The PDK used here is ASAP7 with modified .lib files: the timing, capacitance and power values were changed, while the .lef, .gds and wire RC files are unchanged. All results below are for the modified .lib, and differ from what the original PDK gives.

### src/rtl/conv_pkg.sv
// Shared definitions for the convolution datapath and its output stage.
package conv_pkg;

    localparam int DEF_DATA_WIDTH  = 8;
    localparam int DEF_KERNEL_SIZE = 8;

    function automatic int result_width(input int dw, input int ks);
        return 2 * dw + $clog2(ks);
    endfunction

endpackage

### src/rtl/conv_requant_if.sv
// Streaming handshake between the convolution core, the requant stage and its consumer.
interface conv_requant_if
    import conv_pkg::*;
#(
    parameter int IN_WIDTH  = result_width(DEF_DATA_WIDTH, DEF_KERNEL_SIZE),
    parameter int OUT_WIDTH = 8
);
    logic [IN_WIDTH-1:0]  in_data;
    logic                 in_vld;
    logic                 in_last;
    logic                 in_rdy;
    logic [OUT_WIDTH-1:0] out_data;
    logic                 out_vld;
    logic                 out_last;
    logic                 out_rdy;

    modport master (
        output in_data, in_vld, in_last,
        input  in_rdy,
        input  out_data, out_vld, out_last,
        output out_rdy
    );

    modport slave (
        input  in_data, in_vld, in_last,
        output in_rdy,
        output out_data, out_vld, out_last,
        input  out_rdy
    );
endinterface

### src/rtl/sync_fifo.sv
// Single-clock first-word-fall-through FIFO; head entry is visible whenever empty is low.
module sync_fifo #(
    parameter int WIDTH = 9,
    parameter int DEPTH = 4,
    localparam int AW   = $clog2(DEPTH)
) (
    input  logic             clk,
    input  logic             arst,
    input  logic             wr_en,
    input  logic [WIDTH-1:0] wr_data,
    input  logic             rd_en,
    output logic [WIDTH-1:0] rd_data,
    output logic             full,
    output logic             empty,
    output logic [AW:0]      count
);
    logic [WIDTH-1:0] r_mem [DEPTH];
    logic [AW-1:0]    r_wr_ptr;
    logic [AW-1:0]    r_rd_ptr;
    logic [AW:0]      r_count;
    logic             w_wr;
    logic             w_rd;

    assign w_wr = wr_en & ~full;
    assign w_rd = rd_en & ~empty;

    // Pointers wrap on their own; the extra count bit separates full from empty.
    always_ff @(posedge clk or posedge arst) begin
        if (arst) begin
            for (int i = 0; i < DEPTH; i++) begin
                r_mem[i] <= '0;
            end
            r_wr_ptr <= '0;
            r_rd_ptr <= '0;
            r_count  <= '0;
        end else begin
            if (w_wr) begin
                r_mem[r_wr_ptr] <= wr_data;
                r_wr_ptr        <= r_wr_ptr + AW'(1);
            end
            if (w_rd) begin
                r_rd_ptr <= r_rd_ptr + AW'(1);
            end
            case ({w_wr, w_rd})
                2'b10:   r_count <= r_count + (AW+1)'(1);
                2'b01:   r_count <= r_count - (AW+1)'(1);
                default: r_count <= r_count;
            endcase
        end
    end

    assign rd_data = r_mem[r_rd_ptr];
    assign full    = (r_count == (AW+1)'(DEPTH));
    assign empty   = (r_count == '0);
    assign count   = r_count;
endmodule

### src/rtl/conv_requant.sv
// Requantises the wide convolution sum (round-half-up, shift, saturate) into a credit-
// controlled output FIFO, and keeps overflow / saturation statistics.
module conv_requant
    import conv_pkg::*;
#(
    parameter int IN_WIDTH   = result_width(DEF_DATA_WIDTH, DEF_KERNEL_SIZE),
    parameter int OUT_WIDTH  = 8,
    parameter int SHIFT      = 8,
    parameter int FIFO_DEPTH = 4,
    parameter int SATCNT_W   = 16
) (
    input  logic                clk,
    input  logic                arst,
    conv_requant_if.slave       bus,
    input  logic                clear,
    output logic                overflow_err,
    output logic [SATCNT_W-1:0] sat_count,
    output logic                frame_done
);
    localparam int AW = $clog2(FIFO_DEPTH);
    localparam logic [IN_WIDTH:0] RND = ((IN_WIDTH+1)'(1) << SHIFT) >> 1;

    typedef struct packed {
        logic [OUT_WIDTH-1:0] data;
        logic                 last;
    } fifo_entry_t;

    fifo_entry_t         r_s1_entry;
    fifo_entry_t         w_s1_next;
    fifo_entry_t         w_head;
    logic                r_s1_vld;
    logic                r_overflow;
    logic                r_frame_done;
    logic [SATCNT_W-1:0] r_sat_count;
    logic [IN_WIDTH:0]   w_rounded;
    logic [IN_WIDTH:0]   w_q;
    logic                w_sat;
    logic                w_in_rdy;
    logic                w_accept;
    logic                w_rd;
    logic                w_fifo_full;
    logic                w_fifo_empty;
    logic [AW:0]         w_fifo_count;
    logic [AW+1:0]       w_used;

    // One extra bit keeps the rounding carry before the shift.
    assign w_rounded = {1'b0, bus.in_data} + RND;
    assign w_q       = w_rounded >> SHIFT;
    assign w_sat     = (w_q >> OUT_WIDTH) != '0;

    always_comb begin
        w_s1_next      = '0;
        w_s1_next.data = w_sat ? {OUT_WIDTH{1'b1}} : w_q[OUT_WIDTH-1:0];
        w_s1_next.last = bus.in_last;
    end

    // Credits count the stage-1 slot as occupied, so a write never meets a full FIFO.
    assign w_used   = {1'b0, w_fifo_count} + (AW+2)'(r_s1_vld);
    assign w_in_rdy = ~arst & ~w_fifo_full & (w_used < (AW+2)'(FIFO_DEPTH));
    assign w_accept = bus.in_vld & w_in_rdy;
    assign w_rd     = ~w_fifo_empty & bus.out_rdy;

    always_ff @(posedge clk or posedge arst) begin
        if (arst) begin
            r_s1_vld   <= 1'b0;
            r_s1_entry <= '0;
        end else begin
            r_s1_vld <= w_accept;
            if (w_accept) begin
                r_s1_entry <= w_s1_next;
            end
        end
    end

    sync_fifo #(
        .WIDTH ($bits(fifo_entry_t)),
        .DEPTH (FIFO_DEPTH)
    ) u_fifo (
        .clk     (clk),
        .arst    (arst),
        .wr_en   (r_s1_vld),
        .wr_data (r_s1_entry),
        .rd_en   (w_rd),
        .rd_data (w_head),
        .full    (w_fifo_full),
        .empty   (w_fifo_empty),
        .count   (w_fifo_count)
    );

    // clear has priority over a same-cycle set or increment.
    always_ff @(posedge clk or posedge arst) begin
        if (arst) begin
            r_overflow   <= 1'b0;
            r_sat_count  <= '0;
            r_frame_done <= 1'b0;
        end else begin
            r_frame_done <= w_rd & w_head.last;
            if (clear) begin
                r_overflow  <= 1'b0;
                r_sat_count <= '0;
            end else begin
                if (bus.in_vld & ~w_in_rdy) begin
                    r_overflow <= 1'b1;
                end
                if (w_accept & w_sat & (r_sat_count != {SATCNT_W{1'b1}})) begin
                    r_sat_count <= r_sat_count + SATCNT_W'(1);
                end
            end
        end
    end

    assign bus.in_rdy   = w_in_rdy;
    assign bus.out_vld  = ~w_fifo_empty;
    assign bus.out_data = w_head.data;
    assign bus.out_last = w_head.last;
    assign overflow_err = r_overflow;
    assign sat_count    = r_sat_count;
    assign frame_done   = r_frame_done;
endmodule

### src/flat_wrapper.sv
// flat-port wrapper written by rule: the top's interface ports become plain ports
module conv_requant_flat import conv_pkg::*;
#(
    parameter int IN_WIDTH   = result_width(DEF_DATA_WIDTH, DEF_KERNEL_SIZE),
    parameter int OUT_WIDTH  = 8,
    parameter int SHIFT      = 8,
    parameter int FIFO_DEPTH = 4,
    parameter int SATCNT_W   = 16
)
  (clk, arst, clear, overflow_err, sat_count, frame_done, bus_in_data, bus_in_vld, bus_in_last, bus_in_rdy, bus_out_data, bus_out_vld, bus_out_last, bus_out_rdy);
  conv_requant_if #(.IN_WIDTH(IN_WIDTH), .OUT_WIDTH(OUT_WIDTH)) bus_i ();
  input  logic clk;
  input  logic arst;
  input  logic clear;
  output logic overflow_err;
  output logic [SATCNT_W-1:0] sat_count;
  output logic frame_done;
  input wire logic [$bits(bus_i.in_data)-1:0] bus_in_data;
  input wire logic [$bits(bus_i.in_vld)-1:0] bus_in_vld;
  input wire logic [$bits(bus_i.in_last)-1:0] bus_in_last;
  output wire logic [$bits(bus_i.in_rdy)-1:0] bus_in_rdy;
  output wire logic [$bits(bus_i.out_data)-1:0] bus_out_data;
  output wire logic [$bits(bus_i.out_vld)-1:0] bus_out_vld;
  output wire logic [$bits(bus_i.out_last)-1:0] bus_out_last;
  input wire logic [$bits(bus_i.out_rdy)-1:0] bus_out_rdy;
  assign bus_i.in_data = bus_in_data;
  assign bus_i.in_vld = bus_in_vld;
  assign bus_i.in_last = bus_in_last;
  assign bus_in_rdy = bus_i.in_rdy;
  assign bus_out_data = bus_i.out_data;
  assign bus_out_vld = bus_i.out_vld;
  assign bus_out_last = bus_i.out_last;
  assign bus_i.out_rdy = bus_out_rdy;
  conv_requant #(.IN_WIDTH(IN_WIDTH), .OUT_WIDTH(OUT_WIDTH), .SHIFT(SHIFT), .FIFO_DEPTH(FIFO_DEPTH), .SATCNT_W(SATCNT_W)) u_core (.clk(clk), .arst(arst), .bus(bus_i), .clear(clear), .overflow_err(overflow_err), .sat_count(sat_count), .frame_done(frame_done));
endmodule
### config.mk
export PLATFORM = asap7
export DESIGN_NAME = conv_requant_flat
export DESIGN_NICKNAME = d
export VERILOG_FILES = /design/src/rtl/conv_pkg.sv /design/src/rtl/conv_requant_if.sv /design/src/rtl/sync_fifo.sv /design/src/rtl/conv_requant.sv /design/src/flat_wrapper.sv
export SDC_FILE = /design/constraint.sdc
export NUM_CORES = 1
export LEC_CHECK = 0
export ABC_AREA = 1
export BC_NLDM_LIB_FILES = /design/modified/asap7sc7p5t_AO_RVT_FF_nldm_211120.lib /design/modified/asap7sc7p5t_INVBUF_RVT_FF_nldm_220122.lib /design/modified/asap7sc7p5t_OA_RVT_FF_nldm_211120.lib /design/modified/asap7sc7p5t_SIMPLE_RVT_FF_nldm_211120.lib /design/modified/asap7sc7p5t_SEQ_RVT_FF_nldm_220123.lib
export BUFFER_PORTS_ARGS = -buffer_cell BUFx3_ASAP7_75t_R
export CAP_MARGIN = 5
export CELL_PAD_IN_SITES_DETAIL_PLACEMENT = 1
export CELL_PAD_IN_SITES_GLOBAL_PLACEMENT = 2
export CORE_ASPECT_RATIO = 1.4
export CORE_UTILIZATION = 30
export CORNER = BC
export CTS_CLUSTER_DIAMETER = 40
export DETAILED_ROUTE_END_ITERATION = 6
export PLACE_DENSITY = 0.73
export SLEW_MARGIN = 20
export SYNTH_ARGS = -nofsm -noshare
export SYNTH_HDL_FRONTEND = slang
export SYNTH_SLANG_ARGS = --single-unit
### constraint.sdc
# times in ps, capacitances in fF
create_clock -name clk -period 280 [get_ports clk]
set_clock_uncertainty 5 [all_clocks]
set_input_delay 14 -clock clk [delete_from_list [all_inputs] [get_ports clk]]
set_output_delay 14 -clock clk [all_outputs]
set_load 3 [all_outputs]
### asap7_excerpts/config.mk
# Excerpt of asap7/config.mk
# A value set with ?= is a default, which the design's own settings replace.
export DONT_USE_CELLS          = *x1p*_ASAP7* *xp*_ASAP7*
export DONT_USE_CELLS          += SDF* ICG*
export IO_PLACER_H             ?= M4
export IO_PLACER_V             ?= M5
export MIN_ROUTING_LAYER       ?= M2
export MIN_CLK_ROUTING_LAYER   ?= M4
export MAX_ROUTING_LAYER       ?= M7
### asap7_excerpts/tech.lef
# Excerpt of asap7/lef/asap7_tech_1x_201209.lef
LAYER M2
  TYPE ROUTING ;
  DIRECTION HORIZONTAL ;
  WIDTH 0.018 ;
  PITCH 0.045 0.036 ;
END M2
LAYER M3
  TYPE ROUTING ;
  DIRECTION VERTICAL ;
  PITCH 0.036 ;
  WIDTH 0.018 ;
END M3
LAYER M4
  TYPE ROUTING ;
  DIRECTION HORIZONTAL ;
  PITCH 0.048 ;
  WIDTH 0.024 ;
END M4
LAYER M5
  TYPE ROUTING ;
  DIRECTION VERTICAL ;
  PITCH 0.048 ;
  WIDTH 0.024 ;
END M5
LAYER M6
  TYPE ROUTING ;
  DIRECTION HORIZONTAL ;
  PITCH 0.064 ;
  WIDTH 0.032 ;
END M6
LAYER M7
  TYPE ROUTING ;
  DIRECTION VERTICAL ;
  PITCH 0.064 ;
  WIDTH 0.032 ;
  TYPE ROUTING ;
  DIRECTION VERTICAL ;
END M7
# Excerpt of asap7/lef/asap7sc7p5t_28_R_1x_220121a.lef
SITE asap7sc7p5t
  CLASS CORE ;
  SIZE 0.054 BY 0.270 ;
END asap7sc7p5t
### asap7_excerpts/setRC.tcl
# Excerpt of asap7/setRC.tcl
# Resistance in kohm and capacitance in fF, per um of wire. Final timing uses extracted values instead.
set_layer_rc -layer M2 -resistance 4.62311E-02 -capacitance 1.84542E-01
set_layer_rc -layer M3 -resistance 3.63251E-02 -capacitance 1.53955E-01
set_layer_rc -layer M4 -resistance 2.03083E-02 -capacitance 1.89434E-01
set_layer_rc -layer M5 -resistance 1.93005E-02 -capacitance 1.71593E-01
set_layer_rc -layer M6 -resistance 1.18619E-02 -capacitance 1.76146E-01
set_layer_rc -layer M7 -resistance 1.25311E-02 -capacitance 1.47030E-01
set_wire_rc -signal -resistance 3.23151E-02 -capacitance 1.73323E-01
set_wire_rc -clock -resistance 5.13971E-02 -capacitance 1.44549E-01
### asap7_excerpts/modified/cells.lib
/* modified .lib (not the original values) */
/* Excerpt of the modified library that the flow read. Cells: for some kinds of gate, the type with
   the most instances after synthesis. Some cells of the worst setup path after synthesis are
   included. Some of that path's arcs have their delay table, with only the index points near the
   path's slews and loads. Of an arc's conditions, only those that set its delay on the path are
   kept. The other tables are samples, cut to their first index points. All files have the units and
   conditions of the first. Other cells, attributes and tables are omitted. */
/* /design/modified/asap7sc7p5t_AO_RVT_FF_nldm_211120.lib (modified) */
library (asap7sc7p5t_AO_RVT_FF_nldm_211120) {
  delay_model : table_lookup;
  capacitive_load_unit (1,ff);
  leakage_power_unit : "1pW";
  time_unit : "1ps";
  voltage_unit : "1V";
  input_threshold_pct_fall : 50;
  input_threshold_pct_rise : 50;
  nom_voltage : 0.77;
  output_threshold_pct_fall : 50;
  output_threshold_pct_rise : 50;
  slew_lower_threshold_pct_fall : 10;
  slew_lower_threshold_pct_rise : 10;
  slew_upper_threshold_pct_fall : 90;
  slew_upper_threshold_pct_rise : 90;
  lu_table_template (delay_template_7x7_x1) {
    variable_1 : input_net_transition;
    variable_2 : total_output_net_capacitance;
  }
  power_lut_template (power_template_7x7_x1) {
    variable_1 : input_transition_time;
    variable_2 : total_output_net_capacitance;
  }
  cell (AO21x1_ASAP7_75t_R) {
    area : 0.08748;
    leakage_power () {
      value : 77.0942;
    }
    pin (Y) {
      direction : output;
      function : "(A1 * A2) + (B)";
      internal_power () {
        related_pin : "B";
        when : "(!A1 * !A2)";
        rise_power (power_template_7x7_x1) {
          index_1 ("5, 10, 20");
          index_2 ("0.72, 1.44");
          values ( \
            "0.0784747, 0.0821665", \
            "0.0747067, 0.0777445", \
            "0.0725004, 0.0752541" \
          );
        }
      }
    }
    pin (A1) {
      direction : input;
      capacitance : 0.489806;
      rise_capacitance : 0.489806;
      fall_capacitance : 0.483162;
    }
    pin (A2) {
      direction : input;
      capacitance : 0.500997;
      rise_capacitance : 0.500997;
      fall_capacitance : 0.500861;
    }
    pin (B) {
      direction : input;
      capacitance : 0.501226;
      rise_capacitance : 0.495186;
      fall_capacitance : 0.501226;
    }
  }
  cell (AOI22x1_ASAP7_75t_R) {
    area : 0.1458;
    pin (Y) {
      direction : output;
      function : "(!A1 * !B1) + (!A1 * !B2) + (!A2 * !B1) + (!A2 * !B2)";
      timing () {
        related_pin : "A1";
        timing_sense : negative_unate;
        timing_type : combinational;
        when : "(A2 * !B1 * B2)";
        cell_rise (delay_template_7x7_x1) {
          index_1 ("20, 40, 80");
          index_2 ("0.72, 1.44");
          values ( \
            "16.0205, 18.6851", \
            "20.8808, 24.2221", \
            "27.565, 31.9331" \
          );
        }
      }
    }
    pin (A1) {
      direction : input;
      capacitance : 0.947139;
      rise_capacitance : 0.947139;
      fall_capacitance : 0.933717;
    }
    pin (A2) {
      direction : input;
      capacitance : 1.05462;
      rise_capacitance : 1.05462;
      fall_capacitance : 1.05428;
    }
    pin (B1) {
      direction : input;
      capacitance : 0.87152;
      rise_capacitance : 0.870943;
      fall_capacitance : 0.87152;
    }
    pin (B2) {
      direction : input;
      capacitance : 0.986362;
      rise_capacitance : 0.974821;
      fall_capacitance : 0.986362;
    }
  }
}
/* /design/modified/asap7sc7p5t_INVBUF_RVT_FF_nldm_220122.lib (modified) */
library (asap7sc7p5t_INVBUF_RVT_FF_nldm_211120) {
  lu_table_template (delay_template_7x7_x1) {
    variable_1 : input_net_transition;
    variable_2 : total_output_net_capacitance;
  }
  cell (BUFx2_ASAP7_75t_R) {
    area : 0.0729;
    leakage_power () {
      value : 66.9735;
    }
    pin (Y) {
      direction : output;
      function : "A";
    }
    pin (A) {
      direction : input;
      capacitance : 0.582812;
      rise_capacitance : 0.582812;
      fall_capacitance : 0.582473;
    }
  }
  cell (BUFx6f_ASAP7_75t_R) {
    area : 0.1458;
    pin (Y) {
      direction : output;
      function : "A";
      timing () {
        related_pin : "A";
        timing_sense : positive_unate;
        timing_type : combinational;
        cell_fall (delay_template_7x7_x1) {
          index_1 ("5, 10");
          index_2 ("2.88, 5.76, 11.52");
          values ( \
            "13.2948, 15.154, 18.2784", \
            "15.2362, 17.0819, 20.2293" \
          );
        }
      }
    }
    pin (A) {
      direction : input;
      capacitance : 1.34649;
      rise_capacitance : 1.34649;
      fall_capacitance : 1.34292;
    }
  }
  cell (INVx1_ASAP7_75t_R) {
    area : 0.04374;
    leakage_power () {
      value : 36.5301;
    }
    pin (Y) {
      direction : output;
      function : "!A";
    }
    pin (A) {
      direction : input;
      capacitance : 0.711065;
      rise_capacitance : 0.711025;
      fall_capacitance : 0.711065;
    }
  }
  cell (INVx4_ASAP7_75t_R) {
    area : 0.08748;
    pin (Y) {
      direction : output;
      function : "!A";
      timing () {
        related_pin : "A";
        timing_sense : negative_unate;
        timing_type : combinational;
        cell_rise (delay_template_7x7_x1) {
          index_1 ("5, 10");
          index_2 ("5.76, 11.52");
          values ( \
            "9.56315, 14.9397", \
            "11.9536, 17.3638" \
          );
        }
      }
    }
    pin (A) {
      direction : input;
      capacitance : 2.69703;
      rise_capacitance : 2.69703;
      fall_capacitance : 2.69319;
    }
  }
}
/* /design/modified/asap7sc7p5t_OA_RVT_FF_nldm_211120.lib (modified) */
library (asap7sc7p5t_OA_RVT_FF_nldm_211120) {
  lu_table_template (delay_template_7x7_x1) {
    variable_1 : input_net_transition;
    variable_2 : total_output_net_capacitance;
  }
  cell (OAI21x1_ASAP7_75t_R) {
    area : 0.11664;
    leakage_power () {
      value : 78.7542;
    }
    pin (Y) {
      direction : output;
      function : "(!A1 * !A2) + (!B)";
      timing () {
        related_pin : "A1";
        timing_sense : negative_unate;
        timing_type : combinational;
        cell_rise (delay_template_7x7_x1) {
          index_1 ("5, 10");
          index_2 ("0.72, 1.44");
          values ( \
            "6.17552, 7.72743", \
            "7.39491, 8.92247" \
          );
        }
      }
    }
    pin (A1) {
      direction : input;
      capacitance : 1.32595;
      rise_capacitance : 1.32595;
      fall_capacitance : 1.31066;
    }
    pin (A2) {
      direction : input;
      capacitance : 1.15444;
      rise_capacitance : 1.15304;
      fall_capacitance : 1.15444;
    }
    pin (B) {
      direction : input;
      capacitance : 1.47541;
      rise_capacitance : 1.47475;
      fall_capacitance : 1.47541;
    }
  }
}
/* /design/modified/asap7sc7p5t_SIMPLE_RVT_FF_nldm_211120.lib (modified) */
library (asap7sc7p5t_SIMPLE_RVT_FF_nldm_250407) {
  lu_table_template (delay_template_7x7) {
    variable_1 : input_net_transition;
    variable_2 : total_output_net_capacitance;
  }
  power_lut_template (power_template_7x7) {
    variable_1 : input_transition_time;
    variable_2 : total_output_net_capacitance;
  }
  cell (AND2x2_ASAP7_75t_R) {
    area : 0.08748;
    cell_leakage_power : 55.7476;
    leakage_power () {
      value : 55.7476;
    }
    pin (Y) {
      direction : output;
      function : "(A * B)";
      timing () {
        related_pin : "A";
        timing_sense : positive_unate;
        timing_type : combinational;
        cell_fall (delay_template_7x7) {
          index_1 ("160, 320");
          index_2 ("1.44, 2.88");
          values ( \
            "37.2407, 39.6845", \
            "51.094, 53.8714" \
          );
        }
      }
    }
    pin (A) {
      direction : input;
      capacitance : 0.469387;
      rise_capacitance : 0.469387;
      fall_capacitance : 0.460016;
    }
    pin (B) {
      direction : input;
      capacitance : 0.478919;
      rise_capacitance : 0.478195;
      fall_capacitance : 0.478919;
    }
  }
  cell (AND3x1_ASAP7_75t_R) {
    area : 0.08748;
    pin (Y) {
      direction : output;
      function : "(A * B * C)";
      timing () {
        related_pin : "C";
        timing_sense : positive_unate;
        timing_type : combinational;
        cell_fall (delay_template_7x7) {
          index_1 ("5, 10");
          index_2 ("0.72, 1.44");
          values ( \
            "9.82249, 11.5026", \
            "11.2683, 12.9462" \
          );
        }
      }
    }
    pin (A) {
      direction : input;
      capacitance : 0.542257;
      rise_capacitance : 0.54151;
      fall_capacitance : 0.542257;
    }
    pin (B) {
      direction : input;
      capacitance : 0.508331;
      rise_capacitance : 0.508331;
      fall_capacitance : 0.499059;
    }
    pin (C) {
      direction : input;
      capacitance : 0.535696;
      rise_capacitance : 0.535696;
      fall_capacitance : 0.525787;
    }
  }
  cell (NAND2x1_ASAP7_75t_R) {
    area : 0.08748;
    cell_leakage_power : 54.0369;
    leakage_power () {
      value : 54.0369;
    }
    pin (Y) {
      direction : output;
      function : "(!A) + (!B)";
      timing () {
        related_pin : "A";
        timing_sense : negative_unate;
        timing_type : combinational;
        cell_rise (delay_template_7x7) {
          index_1 ("5, 10");
          index_2 ("0.72, 1.44, 2.88");
          values ( \
            "6.35905, 8.0009, 11.1924", \
            "7.70306, 9.35472, 12.568" \
          );
        }
      }
      internal_power () {
        related_pin : "B";
        rise_power (power_template_7x7) {
          index_1 ("5, 10");
          index_2 ("0.72, 1.44");
          values ( \
            "0.176115, 0.19255", \
            "0.160627, 0.174886" \
          );
        }
      }
    }
    pin (A) {
      direction : input;
      capacitance : 1.02503;
      rise_capacitance : 1.02503;
      fall_capacitance : 0.993044;
    }
    pin (B) {
      direction : input;
      capacitance : 1.02652;
      rise_capacitance : 1.02499;
      fall_capacitance : 1.02652;
    }
  }
  cell (NOR2x1_ASAP7_75t_R) {
    area : 0.08748;
    cell_leakage_power : 31.6523;
    leakage_power () {
      value : 31.6523;
    }
    pin (Y) {
      direction : output;
      function : "(!A * !B)";
      timing () {
        related_pin : "B";
        timing_sense : negative_unate;
        timing_type : combinational;
        cell_fall (delay_template_7x7) {
          index_1 ("20, 40");
          index_2 ("5.76, 11.52");
          values ( \
            "30.1651, 48.1887", \
            "38.2625, 56.7896" \
          );
        }
      }
    }
    pin (A) {
      direction : input;
      capacitance : 1.03497;
      rise_capacitance : 1.00011;
      fall_capacitance : 1.03497;
    }
    pin (B) {
      direction : input;
      capacitance : 1.04898;
      rise_capacitance : 1.04898;
      fall_capacitance : 1.04712;
    }
  }
  cell (OR5x1_ASAP7_75t_R) {
    area : 0.11664;
    cell_leakage_power : 56.2667;
    leakage_power () {
      value : 56.2667;
    }
    pin (Y) {
      direction : output;
      function : "(A) + (B) + (C) + (D) + (E)";
      timing () {
        related_pin : "A";
        timing_sense : positive_unate;
        timing_type : combinational;
        cell_rise (delay_template_7x7) {
          index_1 ("5, 10, 20");
          index_2 ("0.72, 1.44, 2.88");
          values ( \
            "16.0053, 18.865, 24.0543", \
            "18.0335, 20.8927, 26.0945", \
            "21.3884, 24.2783, 29.5009" \
          );
        }
      }
    }
    pin (A) {
      direction : input;
      capacitance : 0.555993;
      rise_capacitance : 0.555993;
      fall_capacitance : 0.554127;
    }
    pin (B) {
      direction : input;
      capacitance : 0.512028;
      rise_capacitance : 0.500862;
      fall_capacitance : 0.512028;
    }
    pin (C) {
      direction : input;
      capacitance : 0.510065;
      rise_capacitance : 0.498356;
      fall_capacitance : 0.510065;
    }
    pin (D) {
      direction : input;
      capacitance : 0.510462;
      rise_capacitance : 0.497845;
      fall_capacitance : 0.510462;
    }
    pin (E) {
      direction : input;
      capacitance : 0.550416;
      rise_capacitance : 0.536995;
      fall_capacitance : 0.550416;
    }
  }
  cell (TIEHIx1_ASAP7_75t_R) {
    area : 0.04374;
    cell_leakage_power : 0.553501;
    leakage_power () {
      value : 0.553501;
    }
    pin (H) {
      direction : output;
      function : "1";
    }
  }
  cell (XOR2x2_ASAP7_75t_R) {
    area : 0.16038;
    cell_leakage_power : 88.3232;
    leakage_power () {
      value : 88.3232;
    }
    pin (Y) {
      direction : output;
      function : "(A * !B) + (!A * B)";
      timing () {
        related_pin : "A";
        timing_sense : non_unate;
        timing_type : combinational;
        cell_rise (delay_template_7x7) {
          index_1 ("5, 10");
          index_2 ("1.44, 2.88, 5.76");
          values ( \
            "22.0626, 24.5318, 28.7351", \
            "23.4641, 25.9372, 30.1397" \
          );
        }
      }
    }
    pin (A) {
      direction : input;
      capacitance : 0.91616;
      rise_capacitance : 0.845221;
      fall_capacitance : 0.91616;
    }
    pin (B) {
      direction : input;
      capacitance : 0.995201;
      rise_capacitance : 0.995201;
      fall_capacitance : 0.989184;
    }
  }
}
/* /design/modified/asap7sc7p5t_SEQ_RVT_FF_nldm_220123.lib (modified) */
library (asap7sc7p5t_SEQ_RVT_FF_nldm_220123) {
  lu_table_template (delay_template_7x7) {
    variable_1 : input_net_transition;
    variable_2 : total_output_net_capacitance;
  }
  power_lut_template (passive_power_template_7x1) {
    variable_1 : input_transition_time;
  }
  cell (DFFASRHQNx1_ASAP7_75t_R) {
    area : 0.37908;
    leakage_power () {
      value : 196.391;
    }
    pin (QN) {
      direction : output;
      function : "IQN";
      timing () {
        related_pin : "CLK";
        timing_sense : non_unate;
        timing_type : rising_edge;
        cell_rise (delay_template_7x7) {
          index_1 ("5, 10");
          index_2 ("0.72, 1.44, 2.88");
          values ( \
            "32.8801, 36.0235, 41.2118", \
            "34.2285, 37.3809, 42.5717" \
          );
        }
      }
    }
    pin (CLK) {
      direction : input;
      capacitance : 0.432711;
      rise_capacitance : 0.432711;
      fall_capacitance : 0.432544;
      internal_power () {
        when : "(!D * !RESETN * !SETN * !QN)";
        rise_power (passive_power_template_7x1) {
          index_1 ("5, 10");
          values ( \
            "0.210735, 0.207686" \
          );
        }
      }
    }
    pin (D) {
      direction : input;
      capacitance : 0.536149;
      rise_capacitance : 0.536149;
      fall_capacitance : 0.533639;
    }
    pin (RESETN) {
      direction : input;
      capacitance : 0.690502;
      rise_capacitance : 0.690502;
      fall_capacitance : 0.688261;
    }
    pin (SETN) {
      direction : input;
      capacitance : 1.00144;
      rise_capacitance : 0.999415;
      fall_capacitance : 1.00144;
    }
    ff (IQN,IQNN) {
      clear : "!SETN";
      clocked_on : "CLK";
      next_state : "!D";
      preset : "!RESETN";
    }
  }
}
Results with the modified .lib:
* After elaboration in Yosys (flattened, before gate mapping) *
Index checks and enable logic that the tools add are counted.

storage, ports and cells
  register bits = 71
  bits in latches = 0
  memory bits (writable) = 0
  bits in read-only memories = 0
  input port bits = 25
  output and inout port bits = 29
  logic and storage cells = 62
  memories = 0

operators by class
  $add $sub $neg = 7
  multipliers = 0
  divide/modulo/power cells = 0
  $lt $le $gt $ge = 4
  equality and inequality tests = 4
  shift-type cells = 0
  mux-type cells = 12
  bitwise gates (word level) = 16
  reductions and logical operators = 6

operators with widths
  operator                 count
  $bwmux W36               1
  $mux W16                 2
  $mux W9                  3
  $add A19 B8 Y20 const B  1
  $reduce_bool A20 Y1      1
  $bmux W9 S2              1
  $demux W9 S2             1
  $add A16 B1 Y16 const B  1
  $ne A16 B16 Y1 const B   1
  $and A1 B1 Y1            10
  $mux W8                  1
  $ge A3 B3 Y1 const B     2
  $not A2 Y3               2
  $pmux W3 S2              1
  $reduce_bool A2 Y1       3
  $add A2 B1 Y2 const B    2
  $add A3 B1 Y4            1
  $lt A4 B3 Y1 const B     1
  $not A1 Y1               4
  $add A3 B1 Y3 const B    1
  $eq A3 B3 Y1 const B     1
  $logic_not A3 Y1         1
  $lt A3 B1 Y1 const B     1
  $sub A3 B1 Y3 const B    1
  other kinds (4)          5

* Logic depth before layout (Yosys ltp) *
  depth in word-level cells = 9
  gate-level depth with buffers = 9
  mapped depth without buffers = 8

* Cells and area by module *
Synthesis repeated with hierarchy kept, for this count alone.

second synthesis, totals
  cell total of the unflattened synthesis = 466
  area total of the unflattened synthesis = 62.388 um^2

by module, submodules not included
  module        instances  cells an instance  area each (um^2)  sequential area each (um^2)
  sync_fifo     1          257                35.225            16.300
  conv_requant  1          209                27.163            10.614

* Worst setup path after synthesis *
Ideal clock, no wire load.

  kind = in2reg
  start = input arst
  end = register u_core.r_s1_entry[1] in the netlist's numbering
  setup time = 14.9 ps
  arrival = 234.0 ps
  data required time = 260.1 ps
  path slack = 26.1 ps
  cell stages on the path = 7
  path buffers = 1
  path through = INVx2 -> AND2x2 -> AND3x1 -> BUFx6f -> INVx4 -> NOR2x1 -> AOI22x1

between the ends
  cells in the longest elaborated chain, start to end = 4

RTL lines
  item                         RTL line            source
  from (decl)                  flat_wrapper.sv:13  input logic arst;
  $not A1 Y1                   conv_requant.sv:59  assign w_in_rdy = ~arst & ~w_fifo_full & (w_used < (AW+2)'(FIFO_DEPTH));
  $and A1 B1 Y1 (2 in series)  conv_requant.sv:59
  $and A1 B1 Y1                conv_requant.sv:60  assign w_accept = bus.in_vld & w_in_rdy;
  via u_core.w_accept          conv_requant.sv:39  logic w_accept;
  to (signal assigned)         conv_requant.sv:70  r_s1_entry <= w_s1_next;
  to (decl)                    conv_requant.sv:28  fifo_entry_t r_s1_entry;

The timed path passes the listed nets, and every way through them passes these cells.
A chain may end at the register's enable or synchronous reset.

* Worst setup path after layout *
  start = register u_core.u_fifo.r_rd_ptr[1]
  end = output bus_out_last

between the ends
  cells in the longest elaborated chain, start to end = 4

RTL lines
  item                                         RTL line            source
  from (decl)                                  sync_fifo.sv:19     logic [AW-1:0] r_rd_ptr;
  from (signal assigned)                       sync_fifo.sv:42     r_rd_ptr <= r_rd_ptr + AW'(1);
  $not A2 Y3 (not written as such)             sync_fifo.sv:52     assign rd_data = r_mem[r_rd_ptr];
  $bmux W9 S2                                  sync_fifo.sv:52
  $mux W9 (not written as such) (2 in series)  sync_fifo.sv:52
  to (decl)                                    flat_wrapper.sv:24  output wire logic [$bits(bus_i.out_last)-1:0] bus_out_last;

No other way between the ends. The select of a mux whose other input is x is not followed.

* Cells and area after synthesis, for the excerpt's cell types *
instances and area
  cell type         count  area (um^2)
  DFFASRHQNx1       71     26.915
  AO21x1            62     5.424
  NAND2x1           47     4.112
  INVx1             39     1.706
  NOR2x1            27     2.362
  OAI21x1           24     2.799
  XOR2x2            15     2.406
  AND2x2            15     1.312
  AND3x1            12     1.050
  AOI22x1           9      1.312
  BUFx2             8      0.583
  BUFx6f            1      0.146
  OR5x1             1      0.117
  INVx4             1      0.087
  TIEHIx1           1      0.044
  other types (11)  66     8.252
  all cells         399    58.626

* Worst setup path after synthesis, arc by arc *
Ideal clock, no wire load.

start of the path
  kind = in2reg
  arrival at the input port = 14.0 ps

arcs
  cell type  arc      transitions   input slew (ps)  fanout  load (fF)  arc delay (ps)
  INVx2      A -> Y   rise -> fall  0.0              72      49.33      80.7
  AND2x2     A -> Y   fall -> fall  169.3            2       1.00       37.3
  AND3x1     C -> Y   fall -> fall  9.5              1       1.34       12.6
  BUFx6f     A -> Y   fall -> fall  7.8              4       4.59       15.5
  INVx4      A -> Y   fall -> rise  8.3              10      9.35       14.5
  NOR2x1     B -> Y   rise -> fall  22.1             8       7.59       36.8
  AOI22x1    A1 -> Y  fall -> rise  56.3             1       0.54       22.6

at the end point
  arrival = 234.0 ps
  data required time = 260.1 ps
  path slack = 26.1 ps

Results with the modified .lib:
==> results.tsv <==
metric	value	unit
crit_fanout	19	
hold_viol	0	
grt_remaining_overflow	0	
preCtsSetupSlack	46.7	ps
crit_type	register to output port	
wirelength	1160	um
grt_pass1_vias	3956	
routedWlPerCell	1.72	um
nFillCells	1172	
drt_iter0_drc	74	
dr_wl_m4	59	um
yosysTopAreaCell	DFFASRHQNx1	
gp_congestion	0.512	
ys_seq_area_frac	0.459	
worstSetupStartpointType	register	
tritoncts	done	
drv_cap	0	
worstPathCellList	INVx1 -> AO21x1 -> AO21x1 -> NAND2x1 -> BUFx3	
grt_max_degree	72	
cts_buffers	9	
synth_seq_cells	71	
via_per_inst	5.74	
drive_gt1_frac	0.301	
placed_area	68.2	um^2
drv_slew	0	
die_w	13.8	um
clk_latency	55	ps
die_height	18.5	um
io_buffers	46	
final_util	0.379	
area_delta_synth_final	23.3	%
tightest_slew	178	ps
hpwl	835	um
antennaDiodeCount	0	
cp.required	261	ps
fin_ws	27.0	ps
crit_top_cell	AO21x1	
antenna_left	0	
vias	3856	
clock_sinks	71	
synth_top_area_share	0.459	
drc	0	
finalSetupViolCount	0	
ys_top_cells_by_area	DFFASRHQNx1 (46%), AO21x1 (9.3%), NAND2x1 (7.0%), NAND3x1 (6.0%), OAI21x1 (4.8%)	
power.total	1.30	mW
endpoint_kind	output port	
synth_comb_area_leader	simple AND/OR/NAND/NOR gates	
fin_crit_sh	0.904	
die_area	256	um^2
final_cells	672	
worst_hold_slack	0.526	ps
cts.path.max_buffers	2	
drt-m2-wl	431	um
path_buf_inv	2	
yosysWarnings	1	
ff2ff_path_depth	8	
grt_use_total	0.0574	
synth_compound_gate_area_share	0.201	
dr_wl_m3	643	um
synth_cells	399	
seq_area	26.9	um^2
num_rows	60	
synth_adder_area_share	0	
period_needed	253	ps
leakage	30.6	nW
dr.pass1.iters	4	
h-tree-depth	3	
path_delay_family	buffers and inverters	
avgSynthCellArea	0.147	um^2
tns	0	ps
top_level_ports	54	
multi_input_area	27.9	um^2
yosys.area_share.simple	0.226	
outcome	complete, no violations	
crit_cells	5	
cts-root-buf	BUFx4	
grt_pass1_wl	1920	um
vdd_drop_max	0.00302	V
synth_area	58.6	um^2
cpPeakStageDelay	54	ps
final_area	72.3	um^2
clkTransAtPathRegs	21	ps
relSlewSlack	0.444	
power_density	18000	mW/mm^2
ys_types	26	
max_freq	3950	MHz
initial_core_util	0.307	
worstPathArrival	234	ps
nNetsFinal	572	
rsz0062_at_grt	no	
coreArea	191	um^2
hp-class	primary input to asynchronous set/reset pin	
slowest_stage	INVx1	
synth_xor_area_frac	0.0492	
placed_cells	624	
cts_resized	0	
[cell usage after synthesis]
cell type,count
DFFASRHQNx1,71
OR5x1,1
NOR3x1,1
XNOR2x2,3
NAND2x1,47
BUFx12f,1
AND2x2,15
BUFx6f,1
AND2x4,1
AND3x1,12
INVx2,7
NOR2x1,27
INVx4,1
NAND2x2,1
NAND3x1,22
OAI21x1,24
INVx1,39
NOR2x2,2
TIEHIx1,1
OA21x2,22
BUFx3,4
AO21x1,62
XOR2x2,15
AOI22x1,9
BUFx2,8
BUFx4f,2
[routing by layer]
layer,part of all wire,GRT usage,vias to the layer above
M1,-,-,1525
M2,0.37,0.113,2182
M3,0.55,0.134,122
M4,0.051,0.0143,27
M5,0.022,0.0153,0
M6,0,0,0
M7,0,0,-
[power by group]
part	total (mW)	internal [mW]	switching, mW
Combinational	0.643	0.279	0.364
Sequential	0.433	0.340	0.0936
Clock	0.226	0.0903	0.135
Total	1.30	0.709	0.593
[cells in the final DEF (no fill, tap or decap), drive strengths merged]
cell type  Yosys  final
XOR2          15     15
OAI21         24     24
INV           47     52
NOR2          29     29
AO21          62     62
NOR3           1      1
AND2          16     16
DFFASRHQN     71     71
AND3          12     12
XNOR2          3      3
OA21          22     22
BUF           16     94
OR5            1      1
TIEHI          1     71
NAND3         22     22
AOI22          9      9
NAND2         48     48
[cells by family after synthesis]
family	after synthesis
AND/OR/NAND/NOR	129
flip-flops	71
AO/OA/AOI/OAI	117
other	1
buffers and inverters	63
XOR/XNOR	18
[state kept, by name, summed over array words and instances, names as in the netlist]
signal / count
u_core.frame_done: 1
u_core.overflow_err: 1
u_core.r_s1_entry: 9
u_core.r_s1_vld: 1
u_core.sat_count: 16
u_core.u_fifo.count: 3
u_core.u_fifo.r_mem: 36
u_core.u_fifo.r_rd_ptr: 2
u_core.u_fifo.r_wr_ptr: 2
[what timing repair did]
action	in CTS	in global routing
hold buffers	32	0
setup buffers	0	0
hold endpoints to repair	17	0
[worst paths after layout]
check                                                from                      end  slack, ps
worst max-delay path            u_core.u_fifo.r_rd_ptr[1]             bus_out_last         27
worst min-delay path                                 arst      u_core.overflow_err        0.5
worst max register to register        u_core.sat_count[0]     u_core.sat_count[13]         41
worst min register to register       u_core.r_s1_entry[4]     u_core.r_s1_entry[4]         32
max in group asynchronous                            arst  u_core.u_fifo.r_mem[11]        223
min in group clk                          bus_in_data[13]     u_core.r_s1_entry[7]          1
[layout make-up]
cell class | instances | area share
Clock inverter | 5 | 0.00504
Tap cell | 120 | 0.0484
Sequential cell | 71 | 0.372
Inverter | 47 | 0.0305
Multi-Input combinational cell | 264 | 0.386
Clock buffer | 11 | 0.0192
Tie cell | 71 | 0.0430
Timing Repair Buffer | 83 | 0.0956
[tightest hold or removal path, delay by kind of cell]
kind,cells,cell delay [ps]
buffers and inverters,3,74
Note: power is estimated with default switching activity, not from simulation.
